### config.mk
export PLATFORM = asap7
export DESIGN_NAME = ps2_scan_controller
export DESIGN_NICKNAME = d
export VERILOG_FILES = /design/src/rtl/ps2_scan_controller.sv
export SDC_FILE = /design/constraint.sdc
export NUM_CORES = 1
export LEC_CHECK = 0
export BUFFER_PORTS_ARGS = -buffer_cell BUFx2_ASAP7_75t_R
export CAP_MARGIN = 5
export CORE_MARGIN = 3
export CORE_UTILIZATION = 50
export CORNER = BC
export DETAILED_ROUTE_END_ITERATION = 6
export PLACE_DENSITY = 0.69
export SLEW_MARGIN = 20
export SYNTH_ARGS = -nofsm -noshare
export SYNTH_HDL_FRONTEND = slang
export SYNTH_SLANG_ARGS = --single-unit
### constraint.sdc
# times in ps, capacitances in fF
create_clock -name clk -period 400 [get_ports clk]
set_input_delay 0 -clock clk [delete_from_list [all_inputs] [get_ports clk]]
set_output_delay 0 -clock clk [all_outputs]
set_load 2 [all_outputs]
### src/rtl/ps2_scan_controller.sv
// Host-side PS/2 keyboard receiver: oversampled frame capture, E0/F0 prefix folding, event FIFO.
// Optional odd-parity checking is enabled by defining PS2_PARITY_CHECK_EN.
module ps2_scan_controller #(
    parameter int unsigned FIFO_DEPTH     = 4,
    parameter int unsigned TIMEOUT_CYCLES = 50000,
    parameter int unsigned SYNC_STAGES    = 2
) (
    input  logic        clk,
    input  logic        rst_n,
    input  logic        ps2_clk,
    input  logic        ps2_data,
    input  logic        rd_en,
    input  logic        ovf_clr,
    output logic        evt_valid,
    output logic [15:0] evt_data,
    output logic        overflow,
    output logic        frame_err
);

    localparam int unsigned PW = $clog2(FIFO_DEPTH);
    localparam int unsigned TW = $clog2(TIMEOUT_CYCLES + 1);
    localparam logic [TW-1:0] TMax    = TW'(TIMEOUT_CYCLES - 1);
    localparam logic [TW-1:0] TOne    = 1;
    localparam logic [PW-1:0] PtrOne  = 1;
    localparam logic [PW:0]   CntOne  = 1;
    localparam logic [PW:0]   CntFull = (PW + 1)'(FIFO_DEPTH);

    localparam logic [1:0] StIdle   = 2'd0;
    localparam logic [1:0] StData   = 2'd1;
    localparam logic [1:0] StParity = 2'd2;
    localparam logic [1:0] StStop   = 2'd3;

    // Synchronisers reset high so the idle bus never looks like a falling edge.
    logic [SYNC_STAGES-1:0] clk_sync_q, dat_sync_q;
    logic                   prev_q, fall_q, bit_q;

    always_ff @(posedge clk or negedge rst_n) begin
        if (!rst_n) begin
            clk_sync_q <= '1;
            dat_sync_q <= '1;
            prev_q     <= 1'b1;
            fall_q     <= 1'b0;
            bit_q      <= 1'b1;
        end else begin
            clk_sync_q <= {clk_sync_q[SYNC_STAGES-2:0], ps2_clk};
            dat_sync_q <= {dat_sync_q[SYNC_STAGES-2:0], ps2_data};
            prev_q     <= clk_sync_q[SYNC_STAGES-1];
            fall_q     <= prev_q & ~clk_sync_q[SYNC_STAGES-1];
            bit_q      <= dat_sync_q[SYNC_STAGES-1];
        end
    end

    logic [1:0]    state_q, state_d;
    logic [2:0]    bitcnt_q, bitcnt_d;
    logic [7:0]    sr_q, sr_d;
    logic [7:0]    byte_q, byte_d;
    logic [TW-1:0] tcnt_q, tcnt_d;
    logic          strobe_q, strobe_d;
    logic          err_q, err_d;
    logic          frame_ok;
`ifdef PS2_PARITY_CHECK_EN
    logic          par_q, par_d;
`endif

    always_comb begin
        state_d  = state_q;
        bitcnt_d = bitcnt_q;
        sr_d     = sr_q;
        byte_d   = byte_q;
        tcnt_d   = tcnt_q;
        strobe_d = 1'b0;
        err_d    = 1'b0;
        frame_ok = 1'b0;
`ifdef PS2_PARITY_CHECK_EN
        par_d    = par_q;
`endif
        if (state_q == StIdle || fall_q) begin
            tcnt_d = '0;
        end else if (tcnt_q == TMax) begin
            state_d = StIdle;
            err_d   = 1'b1;
            tcnt_d  = '0;
        end else begin
            tcnt_d = tcnt_q + TOne;
        end

        if (fall_q) begin
            unique case (state_q)
                StIdle: begin
                    if (!bit_q) begin
                        state_d  = StData;
                        bitcnt_d = 3'd0;
                    end
                end
                StData: begin
                    sr_d[bitcnt_q] = bit_q;
                    if (bitcnt_q == 3'd7) begin
                        state_d = StParity;
                    end else begin
                        bitcnt_d = bitcnt_q + 3'd1;
                    end
                end
                StParity: begin
`ifdef PS2_PARITY_CHECK_EN
                    par_d = bit_q;
`endif
                    state_d = StStop;
                end
                StStop: begin
                    state_d = StIdle;
`ifdef PS2_PARITY_CHECK_EN
                    frame_ok = bit_q & (^{sr_q, par_q});
`else
                    frame_ok = bit_q;
`endif
                    if (frame_ok) begin
                        strobe_d = 1'b1;
                        byte_d   = sr_q;
                    end else begin
                        err_d = 1'b1;
                    end
                end
            endcase
        end
    end

    always_ff @(posedge clk or negedge rst_n) begin
        if (!rst_n) begin
            state_q  <= StIdle;
            bitcnt_q <= '0;
            sr_q     <= '0;
            byte_q   <= '0;
            tcnt_q   <= '0;
            strobe_q <= 1'b0;
            err_q    <= 1'b0;
`ifdef PS2_PARITY_CHECK_EN
            par_q    <= 1'b0;
`endif
        end else begin
            state_q  <= state_d;
            bitcnt_q <= bitcnt_d;
            sr_q     <= sr_d;
            byte_q   <= byte_d;
            tcnt_q   <= tcnt_d;
            strobe_q <= strobe_d;
            err_q    <= err_d;
`ifdef PS2_PARITY_CHECK_EN
            par_q    <= par_d;
`endif
        end
    end

    assign frame_err = err_q;

    // Prefix folding: E0/F0 only arm flags, any other byte becomes one event.
    logic        ext_q, ext_d, brk_q, brk_d, push;
    logic [15:0] push_evt;

    always_comb begin
        ext_d    = ext_q;
        brk_d    = brk_q;
        push     = 1'b0;
        push_evt = {brk_q, ext_q, 6'b0, byte_q};
        if (strobe_q) begin
            if (byte_q == 8'hE0) begin
                ext_d = 1'b1;
            end else if (byte_q == 8'hF0) begin
                brk_d = 1'b1;
            end else begin
                push  = 1'b1;
                ext_d = 1'b0;
                brk_d = 1'b0;
            end
        end
    end

    logic [15:0]   mem_q [FIFO_DEPTH];
    logic [PW-1:0] wr_ptr_q, rd_ptr_q;
    logic [PW:0]   cnt_q, cnt_d;
    logic          full, pop, wr, drop, ovf_q;

    assign full      = (cnt_q == CntFull);
    assign evt_valid = (cnt_q != '0);
    assign pop       = rd_en & evt_valid;
    assign wr        = push & (~full | pop);
    assign drop      = push & full & ~pop;
    assign evt_data  = evt_valid ? mem_q[rd_ptr_q] : 16'h0000;
    assign overflow  = ovf_q;

    always_comb begin
        cnt_d = cnt_q;
        unique case ({wr, pop})
            2'b10:   cnt_d = cnt_q + CntOne;
            2'b01:   cnt_d = cnt_q - CntOne;
            default: cnt_d = cnt_q;
        endcase
    end

    always_ff @(posedge clk) begin
        if (wr) mem_q[wr_ptr_q] <= push_evt;
    end

    always_ff @(posedge clk or negedge rst_n) begin
        if (!rst_n) begin
            ext_q    <= 1'b0;
            brk_q    <= 1'b0;
            wr_ptr_q <= '0;
            rd_ptr_q <= '0;
            cnt_q    <= '0;
            ovf_q    <= 1'b0;
        end else begin
            ext_q <= ext_d;
            brk_q <= brk_d;
            cnt_q <= cnt_d;
            if (wr)  wr_ptr_q <= wr_ptr_q + PtrOne;
            if (pop) rd_ptr_q <= rd_ptr_q + PtrOne;
            if (drop)         ovf_q <= 1'b1;
            else if (ovf_clr) ovf_q <= 1'b0;
        end
    end

endmodule

# Yosys cells after proc, flatten, opt, wreduce, memory -nomap -nowiden

Memory sizes are Yosys's and may differ from the RTL's.
Cells that the tools add are included.

Add/subtract/negate cells: 6
Order comparisons: 2
Equal/unequal tests: 13
Multiplexer cells: 34
Bitwise logic cells: 10
Reduce and logical (&&, ||, !) cells: 12

Operator list:

| operator                | count |
|---|---|
| $mux W16                | 3 |
| $mux W1                 | 19 |
| $add A16 B1 Y16 const B | 1 |
| $eq A16 B16 Y1 const B  | 1 |
| $eq A8 B8 Y1 const B    | 2 |
| $pmux W3 S2             | 2 |
| $mux W2                 | 5 |
| $bwmux W8               | 1 |
| $pmux W2 S4             | 1 |
| $add A3 B1 Y3 const B   | 2 |
| $eq A2 B2 Y1 const B    | 3 |
| $eq A3 B3 Y1 const B    | 2 |
| $mux W3                 | 2 |
| $ne A2 B2 Y1 const B    | 3 |
| $reduce_and A2 Y1       | 3 |
| $reduce_bool A2 Y1      | 3 |
| $and A1 B1 Y1           | 5 |
| $add A2 B1 Y2 const B   | 2 |
| $eq A2 B1 Y1 const B    | 2 |
| $lt A3 B4 Y1 const B    | 1 |
| $not A1 Y1              | 4 |
| $reduce_and A4 Y1       | 1 |
| $demux W1 S3            | 1 |
| $ge A3 B1 Y1 const B    | 1 |
| 7 further kinds         | 7 |

Register bits after elaboration: 56
RAM bits: 40
Input port bits: 6
Output and inout port bits: 19
Logic and storage cells: 96
Memories kept: 1

Memory list:

| memory | words | width | read ports | clocked after memory_dff | wr ports | line | source |
|---|---|---|---|---|---|---|---|
| mem_q  | 4     | 10    | 1          | 0                        | 1        | 177  | `logic [15:0] mem_q [FIFO_DEPTH];` |

# Longest topological paths before layout

Gate-level depths: netlist of run 1.

Depth in word-level cells: 7
Depth in mapped cells: 8
Depth with buffers taken out: 5

# Least setup slack after synthesis of run 1

No wires, ideal clock.

Path type: register -> register
Start point: reg tcnt_q[0]
End point: reg tcnt_q[15]
Library setup time: 14.6 ps
Arrival: 191.7 ps
Data required time: 385.4 ps
Path slack: 193.7 ps
Stages on the path, launching flop included: 6
Buffers on the path: 0
Clock period less this slack: 206.3 ps
Cells stage by stage: DFFASRHQNx1 -> OR5x1 -> OR5x1 -> OR3x1 -> XNOR2x1 -> AND2x4

Word-level cells in the longest chain between the ends: 3
Elaborated cells on any way between the ends: 4
Classes of those cells: 1 x add/sub; 1 x eq/ne; 2 x mux

Ends and longest elaborated chain:

| element                                                  | line   | source |
|---|---|---|
| from (decl)                                              | 57     | `logic [TW-1:0] tcnt_q, tcnt_d;` |
| from (signal assigned)                                   | 144    | `tcnt_q <= tcnt_d;` |
| $add A16 B1 Y16 / $eq A16 B16 Y1 (equally long branches) | 84, 79 |  |
| $mux W16 *                                               | 79     | `end else if (tcnt_q == TMax) begin` |
| $mux W16 *                                               | 77     | `if (state_q == StIdle \|\| fall_q) begin` |
| net tcnt_d[15]                                           | 57     |  |

The timed path passes the listed nets; every way through them passes the cells marked *.
A chain may end at the register's enable or synchronous reset.

# Worst setup path in the final report of run 1

Start point: reg byte_q[2]
End point: mem mem_q[1][1] (netlist bit)

Word-level cells in the longest chain between the ends: 7
Elaborated cells on any way between the ends: 8
Classes of those cells: 2 x eq/ne; 5 x mux; 1 x bitwise

Ends and longest elaborated chain:

| element                         | line | source |
|---|---|---|
| from (decl)                     | 56   | `logic [7:0] byte_q, byte_d;` |
| from (signal assigned)          | 143  | `byte_q <= byte_d;` |
| $eq A8 B8 Y1                    | 167  | `end else if (byte_q == 8'hF0) begin` |
| $mux W1                         | 167  |  |
| $mux W1 *                       | 165  | `if (byte_q == 8'hE0) begin` |
| $mux W1 *                       | 164  | `if (strobe_q) begin` |
| $and A1 B1 Y1 *                 | 185  | `assign wr = push & (~full \| pop);` |
| $mux W1 *                       | 200  | `if (wr) mem_q[wr_ptr_q] <= push_evt;` |
| $mux W1 (not written as such) * | 200  |  |
| to (decl)                       | 177  |  |

Every way passes the cells marked *; elsewhere a longest branch is shown, timed or not.

==> metrics.yaml, run 1 <==
clk_root_buffer_cell: "BUFx4_ASAP7_75t_R"
die_h_um: 17.6
mapped_area_um2: 67.4
yosysUniqueCellTypes: 29
period_needed_ps: 248
layout_cell_share_with_drive_strength_beyond_1_pct: 29.5
wire_per_inst_um: 1.66
cts_sinks: 96
die_w_um: 17.6
timing_max_transition_violations_final: 0
placement_rows: 42
min_period_over_period_pct: 61.9
instances_no_fill: 653
clkLatencyLatePin_ps: 49
top_usage_layer: "M2"
timing.clock.skew_ps: 3.29
vias_per_cell: 6.29
synth_cells: 493
dp_hpwl_um: 735
hold_path_class: "primary input to async pin"
final.setup.tns_ps: 0
vias: 4107
path_max_fanout: 20
detail-route-antenna-nets: 0
cts_made_buffers: 9
die_area_um2: 310
p_seq_share_pct: 46.9
grtUsageTotal_pct: 4.44
power.static_leakage_nw: 38.4
slew-limit-headroom_pct: 40.5
area_growth_syn_to_layout_pct: 9.84
synth.yosys.warnings: 1
worst_ep_required_time_ps: 441
dp_cells: 619
yosys.area_share.simple_pct: 23.3
place_congestion: 0.516
postSynthRegisterBits: 96
post_cts_gate_resize_count: 0
hold_slack_ps: -3.57
register_area_share_after_synthesis_pct: 48.8
maxCapViolations: 0
postLayoutCoreUtil_pct: 56.5
m4_usage_pct: 1.24
use_m2_pct: 9.90
net_switching_power_uw: 510
drt_iter0_drc: 96
path_clk_slew_ps: 21
final_hold_viol_count: 13
coreArea_um2: 131
synth-compound-area-share_pct: 17.2
cp-start-kind: "flip-flop"
p_comb_share_pct: 38.9
crit_end_category: "flip-flop"
final-seq-area_um2: 32.9
top_level_ports: 25
vdd.ir_drop.worst_v: 0.00583
final-setup-viol-count: 0
cellInternalPower_uw: 942
mostFrequentLayoutCell: "NAND2x1_ASAP7_75t_R"
netSwitchingFraction_pct: 35.1
failed_checks: "negative hold slack"
clk_path_buf_depth: 2
htree_num_levels: 3
final.fill_count: 716
groute.layer.m3.usage_pct: 8.80
firstDrtPassIters: 3
antenna_cells: 0
multi_input_comb_area_um2: 28.8
cts_tree: "done"
arrival_ps: 289
grt_max_degree: 57
run_status: "complete, but fails checks"
worstMarginPinSlew_ps: 190
largest_family_of_logic_cells_by_synthesized_area: "simple AND/OR/NAND/NOR gates"
clkPwrFrac_pct: 14.2
cts_hold_repair.buffers: 18
postRouteWirelength_um: 1080
path_class: "flip-flop to flip-flop"
avgSynthCellArea_um2: 0.137
floorplan.initialDensity_pct: 51.5
post_cts.repair.setup_buffers: 0
maxClockFrequency_ghz: 4.04
post_synth_xor_area_fraction_pct: 2.16
grt_pass1_vias: 3836
remaining_drc_errors: 0
first_pass_grt_wire_length_um: 1810
final_cell_mix: "NAND2x1_ASAP7_75t_R (81), INVx1_ASAP7_75t_R (66), OA21x2_ASAP7_75t_R (61)"
rr_worst_depth: 5
rsz0062_at_grt: "no"
gr-total-overflow: 0
buffer_ports.inserted: 18
yosys.area_share.adder_pct: 0
design.final.nets: 570
p_per_area_nw_per_um2: 19600
power by group through the flow:
stage	registers (mW)	clock network [mW]	logic [mW]
2_1_floorplan	0.628	0	0.559
3_3_place_gp	0.693	0	0.560
3_5_place_dp	0.695	0	0.564
4_1_cts	0.682	0.210	0.570
5_1_grt	0.693	0.220	0.597
6_report	0.681	0.206	0.564
sequential cells by signal (all words and copies together) (netlist names), 2 cells and up:
signal,count
bitcnt_q,3
byte_q,8
clk_sync_q,2
cnt_q,3
dat_sync_q,2
mem_q,40
rd_ptr_q,2
sr_q,8
state_q,2
tcnt_q,16
wr_ptr_q,2
final timing paths:
kind                                from             to  slack (ps)
max reg2reg                    byte_q[2]    mem_q[1][1]         152
max                            byte_q[2]    mem_q[1][1]         152
min in group clk                   rd_en       overflow           4
max in group asynchronous          rst_n  clk_sync_q[0]         332
min reg2reg                clk_sync_q[0]  clk_sync_q[1]          32
min                                rst_n      tcnt_q[6]          -4
cell type report:
cell class                      count  area share (%)
Timing Repair Buffer               37            3.66
Clock buffer                       11            1.71
Multi-Input combinational cell    291            38.8
Clock inverter                      5           0.472
Tap cell                           84            3.31
Sequential cell                    96            44.4
Inverter                           67            3.98
Tie cell                           62            3.66
kinds of logic after synthesis:
family                 count (synthesis)
AND/OR/NAND/NOR                      173
XOR/XNOR                               9
AO/OA/AOI/OAI                        109
flip-flops                            96
other                                  2
buffers and inverters                104
metrics by stage:
step                power [mW]  hold WS, ps  setup slack, ps  area, µm²
floorplan                 1.19        -25.8              194       70.1
global placement          1.25         1.22              150       71.2
detailed placement        1.26         1.23              151       71.2
CTS                       1.46        0.242              153       74.1
global route              1.51        0.798              143       74.1
finish                    1.45        -3.57              152       74.1
cells in the mapped netlist:
library cell             count  area [µm²]
BUFx2_ASAP7_75t_R           32        2.33
TIELOx1_ASAP7_75t_R          1      0.0437
OAI21x1_ASAP7_75t_R          4       0.467
OA21x2_ASAP7_75t_R          61        6.23
AND5x1_ASAP7_75t_R           1       0.117
INVx2_ASAP7_75t_R            1      0.0583
NAND3x1_ASAP7_75t_R          2       0.321
AOI21x1_ASAP7_75t_R         12        1.40
INVx1_ASAP7_75t_R           66        2.89
AND2x2_ASAP7_75t_R          12        1.05
NAND2x1_ASAP7_75t_R         81        7.09
AND2x4_ASAP7_75t_R           1       0.146
OR3x1_ASAP7_75t_R           17        1.49
OR5x1_ASAP7_75t_R            4       0.467
XNOR2x2_ASAP7_75t_R          7        1.12
OR2x2_ASAP7_75t_R            9       0.787
AO21x1_ASAP7_75t_R           8       0.700
TIEHIx1_ASAP7_75t_R          1      0.0437
DFFHQNx1_ASAP7_75t_R        40        11.7
OA211x2_ASAP7_75t_R         23        2.68
AND3x1_ASAP7_75t_R          20        1.75
NOR2x1_ASAP7_75t_R          11       0.962
XNOR2x1_ASAP7_75t_R          1       0.175
BUFx3_ASAP7_75t_R            5       0.437
OR4x1_ASAP7_75t_R            5       0.510
XOR2x2_ASAP7_75t_R           1       0.160
AO32x1_ASAP7_75t_R           1       0.117
DFFASRHQNx1_ASAP7_75t_R     56        21.2
AND4x1_ASAP7_75t_R          10        1.02
critical path, cell delays in order, from the launching register on:
cell and delay [ps]:
DFFASRHQNx1_ASAP7_75t_R 63, NAND3x1_ASAP7_75t_R 11, OR5x1_ASAP7_75t_R 53, AND4x1_ASAP7_75t_R 65
NAND2x1_ASAP7_75t_R 24, OA21x2_ASAP7_75t_R 18
per-layer routing:
metal  vias to the layer above  wire, µm
M5                           0        34
M3                         150       547
M1                        1673         -
M7                           -         0
M4                          28        62
M6                           0         0
M2                        2256       438
(Power assumes the default switching activity.)
==> run 2: changes to the inputs <==
==> constraint.sdc (replaced) <==
# times in ps, capacitances in fF
create_clock -name clk -period 238 [get_ports clk]
set_input_delay 0 -clock clk [delete_from_list [all_inputs] [get_ports clk]]
set_output_delay 0 -clock clk [all_outputs]
set_load 2 [all_outputs]
==> run 2 against run 1 <==
The flow now finishes without violations. Final cell count up 3.7%. Global-route usage about the same. Total power up 75%. Critical path depth unchanged. Register-to-register slack worse by 130 ps. Critical endpoint is now evt_data[2]. Clock skew down 0.37 ps. Final area up 3.2%.
==> metrics.yaml, run 2 (same netlist as run 1, synthesis figures left out) <==
path_clk_slew_ps: 19  # -2 ps
hold_path_class: "primary input to flip-flop"
firstDrtPassIters: 2  # -1
gr-total-overflow: 0  # unchanged
dp_hpwl_um: 730  # -0.63%
floorplan.initialDensity_pct: 51.5  # unchanged
grt_max_degree: 42  # -26%
clk_path_buf_depth: 2  # unchanged
top_level_ports: 25  # unchanged
die_h_um: 17.6  # unchanged
post-layout-total-power_mw: 2.54  # +75%
path_class: "flip-flop to output pin"
rsz0062_at_grt: "no"
postRouteWirelength_um: 1080  # -0.65%
cts_tree: "done"
path_max_fanout: 41  # +110%
final.fill_count: 697  # -2.7%
cts_hold_repair.buffers: 23  # +5
slew-limit-headroom_pct: 66.9  # +26 points
die_w_um: 17.6  # unchanged
grtUsageTotal_pct: 4.43  # -0.015 points
detail-route-antenna-nets: 0  # unchanged
die_area_um2: 310  # unchanged
timing_max_transition_violations_final: 0  # unchanged
placement_rows: 42  # unchanged
final_hold_viol_count: 0  # -13
p_per_area_nw_per_um2: 33300  # +70%
final_cell_mix: "NAND2x1_ASAP7_75t_R (81), INVx1_ASAP7_75t_R (66), OA21x2_ASAP7_75t_R (61)"
htree_num_levels: 3  # unchanged
cts_sinks: 96  # unchanged
grt_pass1_vias: 3814  # -0.57%
mostFrequentLayoutCell: "NAND2x1_ASAP7_75t_R"
min_period_over_period_pct: 89.3
cts_made_buffers: 9  # unchanged
clkLatencyLatePin_ps: 49  # about the same
power.static_leakage_nw: 40.5  # +5.4%
buffer_ports.inserted: 18  # unchanged
design.final.nets: 594  # +4.2%
remaining_drc_errors: 0  # unchanged
period_needed_ps: 213
drt_iter0_drc: 107  # +11%
timing.hold.worst.start: "rd_en"
area_growth_syn_to_layout_pct: 13.3
wire_per_inst_um: 1.59  # -4.2%
maxClockFrequency_ghz: 4.71
antenna_cells: 0  # unchanged
arrival_ps: 213  # -76 ps
final.setup.tns_ps: 0  # unchanged
cp-start-kind: "flip-flop"
vias: 4152  # +1.1%
first_pass_grt_wire_length_um: 1800  # -0.72%
post_cts_gate_resize_count: 0  # unchanged
r2r_startpoint: "tcnt_q[2]"
post_cts.repair.setup_buffers: 0  # unchanged
multi_input_comb_area_um2: 28.8  # unchanged
worstMarginPinSlew_ps: 106  # -84.6 ps
clk_root_buffer_cell: "BUFx4_ASAP7_75t_R"
final-seq-area_um2: 32.9  # unchanged
final-setup-viol-count: 0  # unchanged
vdd.ir_drop.worst_v: 0.00983  # +69%
vias_per_cell: 6.13  # -2.5%
worst_ep_required_time_ps: 238  # -203 ps
layout_cell_share_with_drive_strength_beyond_1_pct: 32.4  # +2.9 points
coreArea_um2: 131  # unchanged
top_register: "mem_q"
crit_end_category: "output pin"
maxCapViolations: 0  # unchanged
reg.largest.list: "mem_q x40, tcnt_q x16"
timing.clock.skew_ps: 2.91  # -0.372 ps
place_congestion: 0.512  # -0.87%
largest_register_ffs: 40  # unchanged
run_status: "complete, no violations"
crit_path_start: "rd_ptr_q[1]"
[run 2: changes by cell type in the layout (fill, tap and decap cells not counted), sizes merged]
cell / before / now
BUF: 48 / 75
INV: 72 / 69
[run 2: metal layers]
layer	routed length (µm)	share of wire, %	global-route usage (%)
M7	0	0	0
M6	0	0	0
M5	34	3.2	1.69
M4	60	5.6	1.21
M3	551	51	9.01
M2	430	40	9.58
[run 2: metrics by stage]
step / instances / hold slack, ps / area (µm²) / utilization [%] / setup slack [ps]
after global routing: 677 / 3.00 / 76.4 / 58.3 / 14.9
final: 677 / 5.64 / 76.4 / 58.3 / 25.5
after floorplan: 553 / -25.8 / 70.1 / - / 31.7
after CTS: 677 / 1.50 / 76.4 / 58.3 / 24.4
after detailed placement: 638 / 1.23 / 72.8 / 55.6 / 27.4
after global placement: 638 / 1.27 / 72.8 / 55.6 / 29.8
[run 2: final timing paths]
check                           slack, ps  cells past startpoint             to
worst max-delay path                   25                      5    evt_data[2]
worst min-delay path                    6                      5       cnt_q[1]
worst max register to register         26                      5     tcnt_q[15]
worst min register to register         30                      1  dat_sync_q[1]
max in group asynchronous             186                      6        sr_q[5]
min in group asynchronous              11                      6          bit_q
[run 2: layout make-up]
| class | instances | share of cell area, % |
|---|---|---|
| clock buffers | 14 | 2.38 |
| clock inverters | 2 | 0.172 |
| inverters | 67 | 3.85 |
| multi-input cells | 291 | 37.6 |
| flip-flops and latches | 96 | 43.0 |
| well taps | 84 | 3.20 |
| tie cells | 62 | 3.55 |
| repair buffers | 61 | 6.20 |
[run 2: critical path: stages (launching register included)]
cell                     delay, ps
DFFASRHQNx1_ASAP7_75t_R         41
BUFx3_ASAP7_75t_R               43
NAND2x1_ASAP7_75t_R             10
OA211x2_ASAP7_75t_R             28
OA21x2_ASAP7_75t_R              17
BUFx2_ASAP7_75t_R               15
[run 2: power breakdown]
group          leakage (nW)  switching [mW]  internal (mW)
Clock                  1.59           0.200          0.194
Sequential             12.6           0.173          0.905
Combinational          26.3           0.485          0.586
